File: config.mk
export PLATFORM = asap7
export DESIGN_NAME = agent_pool
export DESIGN_NICKNAME = d
export VERILOG_FILES = /design/src/rtl/agent_pool.sv
export SDC_FILE = /design/constraint.sdc
export NUM_CORES = 1
export LEC_CHECK = 0
export BUFFER_PORTS_ARGS = -buffer_cell BUFx2_ASAP7_75t_R
export CORE_MARGIN = 1
export CORE_UTILIZATION = 49
export CORNER = TC
export CTS_BUF_LIST = BUFx2_ASAP7_75t_R
export DETAILED_ROUTE_END_ITERATION = 6
export PLACE_DENSITY = 0.68
export SYNTH_ARGS = -nofsm -noshare
export SYNTH_HDL_FRONTEND = slang
export SYNTH_SLANG_ARGS = --single-unit
export TNS_END_PERCENT = 1
File: constraint.sdc
# times in ps, capacitances in fF
create_clock -name clk -period 809 [get_ports clk]
set_input_delay 80.9 -clock clk [delete_from_list [all_inputs] [get_ports clk]]
set_output_delay 80.9 -clock clk [all_outputs]
set_load 1 [all_outputs]
File: src/rtl/agent_pool.sv
// agent_pool: N_AGENTS stochastic hill-climbing learners sharing one
// exploration LFSR. A reward vector is latched, agents are updated one per
// cycle, and the full action vector is published with a one-cycle done pulse.

// Per-agent learner state: current action, best action, reward baseline.
module agent_lane #(
  parameter int             R_W         = 16,
  parameter int             A_W         = 9,
  parameter int             LR_SHIFT    = 3,
  parameter logic [A_W-1:0] INIT_ACTION = '0
) (
  input  logic           clk,
  input  logic           rst,
  input  logic           en,
  input  logic [R_W-1:0] reward,
  input  logic [A_W-1:0] flip,
  output logic [A_W-1:0] cur_nxt
);
  logic [A_W-1:0]        cur_q, best_q, best_new, cur_new;
  logic [R_W-1:0]        base_q, base_new;
  logic signed [R_W:0]   diff, step;
  logic                  accept;

  // Accept/revert decision, baseline tracking and single-bit exploration.
  always_comb begin
    accept   = reward > base_q;
    best_new = accept ? cur_q : best_q;
    // One extra bit keeps full-scale reward minus zero baseline in range;
    // the shifted step never carries base outside [old base, reward].
    diff     = $signed({1'b0, reward}) - $signed({1'b0, base_q});
    step     = diff >>> LR_SHIFT;
    base_new = base_q + step[R_W-1:0];
    cur_new  = best_new ^ flip;
    cur_nxt  = en ? cur_new : cur_q;
  end

  // Learner state only moves on this lane's processing cycle.
  always_ff @(posedge clk or posedge rst) begin
    if (rst) begin
      cur_q  <= INIT_ACTION;
      best_q <= INIT_ACTION;
      base_q <= '0;
    end else if (en) begin
      cur_q  <= cur_new;
      best_q <= best_new;
      base_q <= base_new;
    end
  end
endmodule

module agent_pool #(
  parameter int             N_AGENTS    = 2,
  parameter int             R_W         = 16,
  parameter int             A_W         = 9,
  parameter int             LR_SHIFT    = 3,
  parameter logic [15:0]    LFSR_SEED   = 16'hACE1,
  parameter logic [A_W-1:0] INIT_ACTION = '0
) (
  input  logic                    clk,
  input  logic                    rst,
  input  logic                    valid_i,
  input  logic [N_AGENTS*R_W-1:0] reward_i,
  output logic [N_AGENTS*A_W-1:0] action_o,
  output logic                    done_o,
  output logic                    busy_o,
  output logic                    drop_o
);
  localparam int KW = (N_AGENTS > 1) ? $clog2(N_AGENTS) : 1;
  localparam logic [KW-1:0]  K_LAST = KW'(N_AGENTS - 1);
  localparam logic [7:0]     AW8    = 8'(A_W);
  localparam logic [A_W-1:0] ONE    = A_W'(1);

  typedef enum logic [1:0] {IDLE, PROC, DONE} state_t;

  state_t                            state_q, state_d;
  logic [KW-1:0]                     k_q;
  logic [15:0]                       lfsr_q, lfsr_nxt;
  logic                              lfsr_fb, last;
  logic [7:0]                        idx;
  logic [A_W-1:0]                    flip;
  logic [N_AGENTS-1:0][R_W-1:0]      rwd_q;
  logic [N_AGENTS-1:0][A_W-1:0]      cur_nxt;

  assign last     = (k_q == K_LAST);
  assign lfsr_fb  = lfsr_q[15] ^ lfsr_q[13] ^ lfsr_q[12] ^ lfsr_q[10];
  assign lfsr_nxt = {lfsr_q[14:0], lfsr_fb};
  assign idx      = lfsr_q[7:0] % AW8;
  assign flip     = ONE << idx;
  assign busy_o   = (state_q != IDLE);

  // One lane per agent; only the lane selected by k updates.
  for (genvar g = 0; g < N_AGENTS; g++) begin : g_lane
    agent_lane #(
      .R_W(R_W), .A_W(A_W), .LR_SHIFT(LR_SHIFT), .INIT_ACTION(INIT_ACTION)
    ) u_lane (
      .clk    (clk),
      .rst    (rst),
      .en     ((state_q == PROC) && (k_q == KW'(g))),
      .reward (rwd_q[g]),
      .flip   (flip),
      .cur_nxt(cur_nxt[g])
    );
  end

  // State register.
  always_ff @(posedge clk or posedge rst) begin
    if (rst) state_q <= IDLE;
    else     state_q <= state_d;
  end

  // Next-state: one accepted vector walks every agent, then a single DONE cycle.
  always_comb begin
    state_d = state_q;
    case (state_q)
      IDLE:    if (valid_i) state_d = PROC;
      PROC:    if (last)    state_d = DONE;
      DONE:    state_d = IDLE;
      default: state_d = IDLE;
    endcase
  end

  // Datapath: reward latch, agent index, LFSR, published actions, pulses.
  always_ff @(posedge clk or posedge rst) begin
    if (rst) begin
      k_q      <= '0;
      lfsr_q   <= LFSR_SEED;
      rwd_q    <= '0;
      action_o <= {N_AGENTS{INIT_ACTION}};
      done_o   <= 1'b0;
      drop_o   <= 1'b0;
    end else begin
      done_o <= (state_q == PROC) && last;
      drop_o <= valid_i && (state_q != IDLE);
      if (state_q == IDLE && valid_i) begin
        rwd_q <= reward_i;
        k_q   <= '0;
      end
      if (state_q == PROC) begin
        lfsr_q <= lfsr_nxt;
        if (!last) k_q <= k_q + KW'(1);
        // cur_nxt carries the last agent's fresh value in this same edge.
        else       action_o <= cur_nxt;
      end
    end
  end
endmodule
== Word level (Yosys, flattened, before mapping) ==
Index checks and enable logic that the tools add are counted.
Word-level totals
  flip-flop bits (word level): 139
  input bits: 35
  output and inout bits: 21
Cells by class
  divide/modulo/power cells: 1
  add/subtract/negate cells: 5
  equality and inequality tests: 3
  shift operators: 1
  reductions and logical operators: 8
  muxes and demuxes: 10
  bitwise operators: 6
  order comparisons: 2
Operators with widths (count)
  $mux W9: 4
  $sub A16 B16 Y17: 2
  $add A16 B16 Y16: 2
  $gt A16 B16 Y1: 2
  $xor A9 B9 Y9: 2
  $shl A1 B8 Y9 const A: 1
  $mod A8 B4 Y8 const B: 1
  $logic_and A1 B1 Y1: 4
  $mux W2: 2
  $ne A2 B2 Y1 const B: 2
  $pmux W2 S2: 1
  $reduce_and A2 Y1: 2
  $mux W1: 3
  $xor A1 B1 Y1: 3
  $eq A2 B1 Y1 const B: 1
  $logic_not A2 Y1: 1
  $reduce_bool A2 Y1: 1
  $add A1 B1 Y1 const B: 1
  $not A1 Y1: 1

== Depth between registers and ports, before layout ==
Gate-level depths: netlist of the first run.
  word-level depth: 5
  mapped depth: 22
  depth with buffers taken out: 22

== Hierarchy ==
Synthesis of the first run repeated with hierarchy kept, for this count alone.
Unflattened totals
  cell total of the unflattened synthesis: 1286
  area total of the unflattened synthesis: 174.596 µm²
Modules (own cells, without submodules)
  agent_lane: area each 59.282 µm², times used 2, cells each 444, sequential area each 12.889 µm²
  agent_pool: area each 56.031 µm², times used 1, cells each 398, sequential area each 26.915 µm²

== Worst setup path after synthesis of the first run ==
OpenSTA, ideal clock, no wires.
  path type: reg-to-reg
  start point: register g_lane[0].u_lane.base_q[1]
  end point: register g_lane[0].u_lane.base_q[15]
  data arrival time: 689.2 ps
  period minus slack after synthesis: 708.2 ps
  setup slack: 100.8 ps
  stages on the path, launching flop included: 22
  required time: 790.1 ps
  library setup time: 18.9 ps
  cell sequence: DFFASRHQNx1 -> INVx1 -> OA211x2 -> OA31x2 -> MAJx2 -> XOR2x2 -> FAx1 -> FAx1 -> INVx1 -> MAJx2 -> AO221x1 -> AO222x2 -> OA211x2 -> MAJx2 -> MAJx2 -> FAx1 -> INVx1 -> FAx1 -> AND4x1 -> INVx1 -> AO21x1 -> XOR2x2
On the way
  word-level cells in the longest chain between the ends: 2
RTL lines
  from (decl): line 20  | logic [R_W-1:0] base_q, base_new;
  from (signal assigned): line 46  | base_q <= base_new;
  $sub A16 B16 Y17: line 30  | diff = $signed({1'b0, reward}) - $signed({1'b0, base_q});
  $add A16 B16 Y16 *: line 32  | base_new = base_q + step[R_W-1:0];
Every way passes the cells marked *; elsewhere a longest branch is shown, timed or not.
A chain may end at the register's enable or synchronous reset.

== Worst setup path in the final report of the first run ==
Same ends and word-level chain as after synthesis.

==> results by group, run 1 <==
Timing
  – Final setup TNS: 0 ps
  – Least-Margin Pin Slew: 236.4 ps
  – Crit share post-route: 92.54%
  – Post-layout min period: 748.6 ps
  – Final Hold Viols: 0
  – RSZ-0062 raised after global routing: false
  – Clock skew: 7.982 ps
  – Final setup fails: 0
  – Pins Over Slew Limit: 0
  – Worst slew margin: 26.12%
  – Max Fclk: 1.336 GHz

Layout
  – Final nets: 1376
  – Multi-input gate area in the final layout: 92.67 um2
  – # diodes: 0
  – Fillers: 1697
  – Share of layout cells above drive strength 1: 35.32%
  – Commonest cells after routing, fill and taps aside: DFFASRHQNx1, TIEHIx1, NAND2x1
  – Register area: 52.69 um2
  – Area grow syn2layout: 9.776%

Yosys
  – Cells after Synth: 1136
  – Cell Area, Synth: 154.8 um2
  – Ys flop type: DFFASRHQNx1
  – Simple-gate share of the synthesized area: 20.74%
  – FF+latch count, synth: 139
  – FFs w/ async S/R, synth: 100.0%
  – Yosys warns: 1
  – Compound-Gate Fraction of Synth Area: 25.54%
  – Mean area per synthesized cell: 0.1363 um2
  – Post-synthesis adder-cell area fraction: 3.193%
  – Xor/xnor share of the synthesized area: 10.39%
  – Yosys cell types: 44
  – Register area share after synthesis: 34.04%
  – Largest family of logic cells by synthesized area: compound AO/OA/AOI/OAI gates

Setup path
  – Crit path DAT: 822 ps
  – CP max FO: 8
  – Crit-path leading delay family: adder cells
  – Crit path max-delay cell type: DFFASRHQNx1
  – Crit path buffers/inverters: 4
  – Crit path required time: 882 ps
  – Worst path cell trace: INVx1, OA211x2, OA31x2, MAJx2, XOR2x2, FAx1, FAx1, INVx1, MAJx2, AO221x1, AO222x2, OA211x2, MAJx2, MAJx2, FAx1, INVx1, FAx1, AND4x1, INVx1, AO21x1, XOR2x2
  – Type of the worst setup path: register to register
  – Crit path launch type: register
  – Critical Path End Type: register
  – CP peak stage delay: 76 ps

Clock network
  – Num CTS Buffers: 17
  – Num Clock Sinks: 139
  – CTS H-tree depth: 4
  – CTS resizes: 0
  – CTS tree: built
  – CTS root buffer: BUFx2
  – Latest clock arrival within the worst-skew pair: 89 ps
  – Worst-path clk slew: 43 ps
  – CTS Buffer Depth: 2

GRT
  – GRT Util Overall: 8.968%
  – Global-route wire length before repair: 4607 um
  – Vias in the first global route: 9523
  – GRT overflow: 0
  – Pin count of the biggest net entering global routing: 88

Detailed routing
  – Post-route ant nets: 0
  – WL final: 2828 um
  – Via density: 7.257
  – DRC: 0
  – Via count: 10.68k
  – Drt first pass iters: 4
  – WL per Instance: 1.921 um
  – DR iter-0 viols: 250

Min path
  – Worst Hold Class: input port to asynchronous set/reset pin

Floorplanning
  – Initial core utilization: 49.80%
  – # rows: 65
  – DIE AREA: 391.0 um2
  – Die Wd: 19.77 um
  – Die span in y: 19.77 um
  – Core region area: 310.8 um2
  – I/O Pins: 56

Placement
  – Detailed placement HPWL: 2061 um
  – Global placement routability congestion: 0.5681
  – Port buffer count: 55

Job
  – Max_cap viols: 0

Outcome
  – Status: finished clean
path summary, 6_finish.rpt:
kind / start / endpoint / slack (ps) / cells after the start
setup / recovery: g_lane[0].u_lane.base_q[1] / g_lane[0].u_lane.base_q[15] / 60 / 21
hold / removal: rst / g_lane[1].u_lane.base_q[4] / 7 / 2
setup reg to reg: g_lane[0].u_lane.base_q[1] / g_lane[0].u_lane.base_q[15] / 60 / 21
hold reg to reg: g_lane[0].u_lane.best_q[6] / g_lane[0].u_lane.best_q[6] / 55 / 1
max in group asynchronous: rst / lfsr_q[5] / 606 / 3
min in group clk: reward_i[1] / rwd_q[1] / 21 / 3
Yosys cell counts, types with 4 or more instances:
master	instances	area (um2)
AO221x1	9	1.312
AO31x2	5	1.166
NOR3x1	8	1.283
AOI22x1	7	1.021
INVx1	111	4.855
XOR2x2	36	5.774
AO21x1	97	8.486
OA21x2	109	11.12
NOR2x1	30	2.624
BUFx3	4	0.3499
OA211x2	16	1.866
OA31x2	4	0.8748
AO22x1	19	2.493
BUFx2	50	3.645
AND5x1	5	0.5832
NAND2x1	116	10.15
OR2x2	32	2.799
NAND3x1	6	0.9623
AOI211x1	5	0.8748
AO32x1	7	0.8165
XNOR2x2	61	9.783
AO211x2	4	0.9331
OAI22x1	4	0.5832
AND3x1	41	3.587
AND2x2	52	4.549
DFFASRHQNx1	139	52.69
MAJx2	19	2.493
OR3x1	26	2.274
FAx1	12	2.449
OR4x1	12	1.225
OAI21x1	21	2.449
AND4x1	18	1.837
AOI221x1	7	1.429
AOI21x1	26	3.033
flip-flops by register name (all words and copies together) (netlist names):
register              count
state_q                   2
lfsr_q                   16
g_lane.u_lane.best_q     18
k_q                       1
drop_o                    1
rwd_q                    32
action_o                 18
g_lane.u_lane.base_q     32
g_lane.u_lane.cur_q      18
done_o                    1
through the flow:
stage	hold WS (ps)	instance area (um2)	cells	setup slack [ps]	utilization [%]
after global routing	0.7946	169.9	1472	35.51	54.67
after CTS	0.9442	167.8	1442	61.20	53.97
after detailed placement	57.87	164.9	1408	72.77	53.03
after floorplan	55.41	160.8	1274	100.8	-
final	7.436	169.9	1472	60.37	54.67
after global placement	56.72	164.9	1408	79.59	53.03
kinds of logic (layout without fill, tap and decap cells):
family	after synthesis	in the layout
AOI/OAI and AO/OA	347	347
xor gates and xnor gates	100	100
adders and majority gates	31	31
buffers and inverters	170	238
DFF	139	139
other	1	139
and+or+nand+nor	348	348
timing repair:
action / in CTS / in global routing
setup buffers: 0 / 0
hold buffers: 2 / 30
hold endpoints to repair: 2 / 30
area by class of cell:
class,count,area share (%)
tie cells,139,3.578
clock buffers,18,0.7721
flip-flops and latches,139,31.01
inverters,113,2.960
repair buffers,93,4.075
clock inverters,14,0.8494
multi-input cells,826,54.53
well taps,130,2.231
layer usage:
layer	up-vias	wire length [um]	global-route usage, %	share of wire, %
M2	6048	1136	21.30	40
M6	0	0	0	0
M5	0	47	1.836	1.7
M7	-	0	0	0
M3	462	1441	18.72	51
M4	52	203	1.748	7.2
M1	4121	-	-	-
worst reg2reg max path: cells and delay by family, from the launching register on:
family	cells	stage delay, ps
buf+inv	4	79
fa+ha+maj	8	250
simple gates	1	37
xor+xnor	2	71
compound gates	6	221
flops	1	75
Power of run 1 is left out: the tool's default activity adds up to more than one toggle a clock period on the data nets, which glitch-free logic cannot reach.
==> inputs of run 2 (changes only) <==
Settings changed: BUFFER_PORTS_ARGS -buffer_cell BUFx2_ASAP7_75t_R to unset, CTS_BUF_LIST BUFx2_ASAP7_75t_R to BUFx4_ASAP7_75t_R BUFx8_ASAP7_75t_R, DONT_BUFFER_PORTS set to 1, PLACE_DENSITY 0.68 to 0.66, REMOVE_ABC_BUFFERS set to 1.
==> results by group, run 2 (synthesis results as in run 1) <==
Outcome
  – Status: finished clean

Layout
  – Commonest cells after routing, fill and taps aside: DFFASRHQNx1, TIEHIx1, NAND2x1
  – Fillers: 1659
  – Final nets: 1323
  – # diodes: 0
  – Area grow syn2layout: 8.496%
  – Share of layout cells above drive strength 1: 32.61%
  – Largest registers: g_lane.u_lane.base_q (32), rwd_q (32)

Detailed routing
  – Drt first pass iters: 4
  – Post-route ant nets: 0
  – DRC: 0
  – Wire length on M2: 1138 um
  – WL final: 2840 um
  – M3 WL: 1453 um
  – M4 WL: 204 um
  – WL per Instance: 2.003 um
  – Max Used Layer: M5
  – Via count: 10.54k
  – DR iter-0 viols: 260
  – Via density: 7.429

Setup path
  – Critical R2R Launch: g_lane[0].u_lane.base_q[1]
  – Crit path launch type: register
  – CP peak stage delay: 67 ps
  – Crit path required time: 871 ps
  – CP max FO: 8
  – Crit path launch: g_lane[0].u_lane.base_q[1]
  – Type of the worst setup path: register to register
  – Worst path cell trace: INVx1, OA211x2, OA31x2, MAJx2, XOR2x2, FAx1, FAx1, INVx1, MAJx2, AO221x1, AO222x2, OA211x2, MAJx2, MAJx2, FAx1, INVx1, FAx1, AND4x1, INVx1, AO21x1, XOR2x2
  – Critical Path End Type: register
  – Crit path max-delay cell type: DFFASRHQNx1
  – Crit path DAT: 805 ps

Placement
  – Global placement routability congestion: 0.5615
  – Port buffer count: 0
  – Detailed placement HPWL: 2042 um

Clock network
  – Num Clock Sinks: 139
  – CTS root buffer: BUFx4
  – Latest clock arrival within the worst-skew pair: 82 ps
  – CTS tree: built
  – CTS Buffer Depth: 2
  – CTS H-tree depth: 4
  – Worst-path clk slew: 19 ps
  – CTS resizes: 0
  – Num CTS Buffers: 17

GRT
  – Vias in the first global route: 9413
  – Global-route wire length before repair: 4611 um
  – GRT overflow: 0
  – GRT Util Overall: 9.018%
  – Pin count of the biggest net entering global routing: 86

Timing
  – Post-layout min period: 742.6 ps
  – Crit share post-route: 91.79%
  – Worst slew margin: 27.82%
  – RSZ-0062 raised after global routing: false
  – Final Hold Viols: 0
  – Least-Margin Pin Slew: 231.0 ps
  – Max Fclk: 1.347 GHz
  – Final setup TNS: 0 ps
  – Pins Over Slew Limit: 0
  – Clock skew: 5.604 ps
  – Final setup fails: 0

Min path
  – Worst Hold Class: input port to asynchronous set/reset pin

Floorplanning
  – DIE AREA: 391.0 um2
  – # rows: 65
  – Core region area: 310.8 um2
  – Die span in y: 19.77 um
  – I/O Pins: 56
  – Die Wd: 19.77 um
  – Initial core utilization: 49.80%

Job
  – Max_cap viols: 0
-- run 2: changes by cell type in the layout (fill, tap and decap cells not counted), sizes merged --
cell	delta
BUF	-49
INV	-5
-- run 2: worst paths after layout --
| check | end | slack, ps | cells after the start |
|---|---|---|---|
| max | g_lane[0].u_lane.base_q[15] | 66 | 21 |
| min | rwd_q[20] | 14 | 1 |
| max reg2reg | g_lane[0].u_lane.base_q[15] | 66 | 21 |
| min reg2reg | g_lane[0].u_lane.best_q[4] | 56 | 1 |
| max in group asynchronous | action_o[11] | 624 | 2 |
| min in group clk | drop_o | 18 | 2 |
-- run 2: final cells by class --
class | count | area, um2 | area share (%)
clock buffer | 22 | 3.703 | 2.205
clock inverter | 9 | 0.9623 | 0.5729
multi-input combinational | 826 | 92.67 | 55.17
tie | 139 | 6.080 | 3.620
inverter | 113 | 5.030 | 2.995
sequential | 139 | 52.69 | 31.37
timing repair buffer | 40 | 3.033 | 1.806
tap | 130 | 3.791 | 2.257
-- run 2: timing repair --
item                      in CTS  in global routing
hold buffers                   8                 24
setup buffers                  0                  0
hold endpoints to repair       8                 24
-- run 2: metrics by stage --
step / cell area [um2] / hold slack (ps) / cells / util, % / setup WS [ps]
floorplan: 156.4 / 55.41 / 1217 / - / 99.39
global placement: 161.0 / 56.67 / 1355 / 51.78 / 80.60
detailed placement: 161.0 / 57.55 / 1355 / 51.78 / 72.87
CTS: 166.2 / 0.03142 / 1394 / 53.47 / 65.59
global route: 168.0 / 11.38 / 1418 / 54.03 / 42.58
finish: 168.0 / 14.08 / 1418 / 54.03 / 66.42
-- run 2: layer usage --
metal  global-route usage [%]  vias up
M1                          -     4013
M2                      21.53     6031
M3                      18.40      442
M4                      2.391       49
M5                      1.647        0
M6                          0        0
M7                          0        -
-- run 2: critical path: cells and delay by family (launching register included) --
family / cells / cell delay, ps
buffers and inverters: 4 / 78
flip-flops: 1 / 67
XOR/XNOR: 2 / 70
AND/OR/NAND/NOR: 1 / 37
AO/OA/AOI/OAI: 6 / 220
adder cells (fa/ha/maj): 8 / 249
Power of run 2 is left out for the same reason.
==> inputs of run 3 (changes only) <==
Settings changed: ABC_AREA set to 1.
==> results by group, run 3 <==
Yosys
  – FF+latch count, synth: 139
  – Cell Area, Synth: 142.6 um2
  – Yosys cell types: 39
  – Simple-gate share of the synthesized area: 22.85%
  – Largest area contributor in the netlist: DFFASRHQNx1
  – Compound-Gate Fraction of Synth Area: 22.14%
  – Most common cell in the netlist: AO21x1
  – Mean area per synthesized cell: 0.1320 um2
  – Ys flop type: DFFASRHQNx1
  – Yosys warns: 1
  – Register area share after synthesis: 36.96%
  – Cells after Synth: 1080
  – Synth area leaders: DFFASRHQNx1, AO21x1, NOR2x1, XOR2x2, OAI21x1
  – Post-synth top area share: 36.96%
  – FFs w/ async S/R, synth: 100.0%
  – Post-synthesis adder-cell area fraction: 2.086%
  – Largest family of logic cells by synthesized area: simple AND/OR/NAND/NOR gates
  – Most frequent cells after synthesis: AO21x1, NOR2x1, DFFASRHQNx1
  – Xor/xnor share of the synthesized area: 9.358%

Job
  – Max_cap viols: 0

Timing
  – Worst slew margin: 22.00%
  – Post-layout min period: 665.9 ps
  – Pins Over Slew Limit: 0
  – Crit share post-route: 82.31%
  – Final setup fails: 0
  – Final setup TNS: 0 ps
  – RSZ-0062 raised after global routing: false
  – Clock skew: 5.861 ps
  – Max Fclk: 1.502 GHz
  – Fin Hold WS: 6.689 ps
  – Least-Margin Pin Slew: 249.6 ps
  – Final Hold Viols: 0

Detailed routing
  – DR iter-0 viols: 161
  – WL per Instance: 1.767 um
  – Via count: 9203
  – Via density: 6.693
  – Post-route ant nets: 0
  – Drt first pass iters: 3
  – DRC: 0
  – WL final: 2430 um

Clock network
  – CTS resizes: 0
  – Latest clock arrival within the worst-skew pair: 80 ps
  – Cts hold-fix bufs: 1
  – Post-CTS setup buffer count: 0
  – CTS H-tree depth: 4
  – CTS Buffer Depth: 2
  – CTS root buffer: BUFx4
  – Num Clock Sinks: 139
  – Num CTS Buffers: 17
  – Worst-path clk slew: 16 ps
  – CTS tree: built

Setup path
  – Crit path required time: 871 ps
  – Critical R2R Launch: g_lane[0].u_lane.base_q[1]
  – Crit path launch type: register
  – Reg-to-Reg End: g_lane[0].u_lane.base_q[15]
  – Crit path DAT: 728 ps
  – Type of the worst setup path: register to register
  – CP max FO: 4
  – R2R Setup Slk: 143 ps
  – Critical Path End Type: register
  – Worst R2R Path Depth: 23

Placement
  – Placed Cells: 1312
  – Port buffer count: 0
  – Detailed placement HPWL: 1742 um
  – Global placement routability congestion: 0.5515

Floorplanning
  – # rows: 62
  – Core region area: 284.7 um2
  – Initial core utilization: 50.07%
  – Die span in y: 19.06 um
  – Die Wd: 19.06 um
  – DIE AREA: 363.2 um2
  – I/O Pins: 56

Layout
  – Layout Cells excl Fill: 1375
  – Commonest cells after routing, fill and taps aside: AO21x1, NOR2x1, DFFASRHQNx1, TIEHIx1, INVx1
  – Share of layout cells above drive strength 1: 21.18%
  – # diodes: 0
  – Multi-input gate area in the final layout: 80.45 um2
  – Final core occ: 54.98%
  – Register area: 52.69 um2
  – Final nets: 1286
  – Commonest non-fill, non-tap cell in the layout: AO21x1
  – Largest registers: g_lane.u_lane.base_q (32), rwd_q (32)
  – Area grow syn2layout: 9.808%
  – Fillers: 1575

Min path
  – Hold Path Depth: 1
  – Hold Path Sink: rwd_q[25]
  – Worst Hold Class: input port to register
  – Hold path startpoint: reward_i[25]

GRT
  – GRT overflow: 0
  – Vias in the first global route: 8417
  – Pin count of the biggest net entering global routing: 107
  – Global-route wire length before repair: 3997 um
  – GRT Util Overall: 8.371%

Outcome
  – Status: finished clean
==> run 3: changes by cell type in the layout (fill, tap and decap cells not counted), sizes merged, moves of 17 or more <==
cell,previous run,this run
INV,121,150
OAI21,21,70
AO21,97,177
AO22,19,2
OR3,26,9
NOR2,30,168
NAND2,116,68
OA21,109,27
AND4,18,1
OR2,32,4
XNOR2,63,31
==> run 3: logic make-up (layout without fill, tap and decap cells) <==
logic type / after synthesis / in the layout
and+or+nand+nor: 347 / 347
AOI/OAI and AO/OA: 314 / 314
buffers and inverters: 180 / 213
DFF: 139 / 139
xor gates and xnor gates: 83 / 83
adders and majority gates: 16 / 16
other: 1 / 139
==> run 3: how the worst max path moves through the flow <==
stage,start,to
final,g_lane[0].u_lane.base_q[1],g_lane[0].u_lane.base_q[15]
after floorplan,g_lane[0].u_lane.base_q[1],g_lane[0].u_lane.base_q[15]
after global placement,g_lane[0].u_lane.base_q[1],g_lane[0].u_lane.base_q[15]
after detailed placement,g_lane[0].u_lane.base_q[1],g_lane[0].u_lane.base_q[15]
after CTS,g_lane[0].u_lane.base_q[1],g_lane[0].u_lane.base_q[15]
after global routing,g_lane[0].u_lane.base_q[1],g_lane[0].u_lane.base_q[15]
==> run 3: worst max-delay path, cell delays in order, from the launching register on <==
cell and delay [ps]:
DFFASRHQNx1 77, INVx1 23, AOI22x1 16, AO21x1 28
AO21x1 32, XOR2x2 34, NAND2x1 17, FAx1 27
FAx1 29, INVx1 23, MAJx2 31, OA21x2 26
AO21x1 21, OA21x2 25, AO21x1 26, NAND2x1 17
AOI21x1 14, FAx1 31, INVx1 20, FAx1 32
AND2x2 30, AND3x1 24, OA21x2 22, XOR2x2 22
==> run 3: final cells by class <==
class	instances	share of cell area, %
Multi-Input combinational cell	760	51.39
Inverter	142	4.098
Sequential cell	139	33.66
Tap cell	124	2.310
Timing Repair Buffer	40	1.974
Clock buffer	23	2.338
Clock inverter	8	0.3446
Tie cell	139	3.884
==> run 3: per-stage QoR <==
| stage | setup slack [ps] | area (um2) |
|---|---|---|
| 3_5_place_dp | 143.8 | 150.0 |
| 2_1_floorplan | 169.5 | 145.6 |
| 3_3_place_gp | 153.6 | 150.0 |
| 6_report | 143.1 | 156.5 |
| 4_1_cts | 139.6 | 154.3 |
| 5_1_grt | 117.0 | 156.5 |
==> run 3: layer usage <==
metal / wire, um / global-route usage (%) / vias to the layer above
M1: - / - / 3624
M2: 1041 / 20.15 / 5248
M3: 1204 / 16.77 / 290
M4: 145 / 2.319 / 41
M5: 39 / 1.702 / 0
M6: 0 / 0 / 0
M7: 0 / 0 / -
Power of run 3 is left out for the same reason.
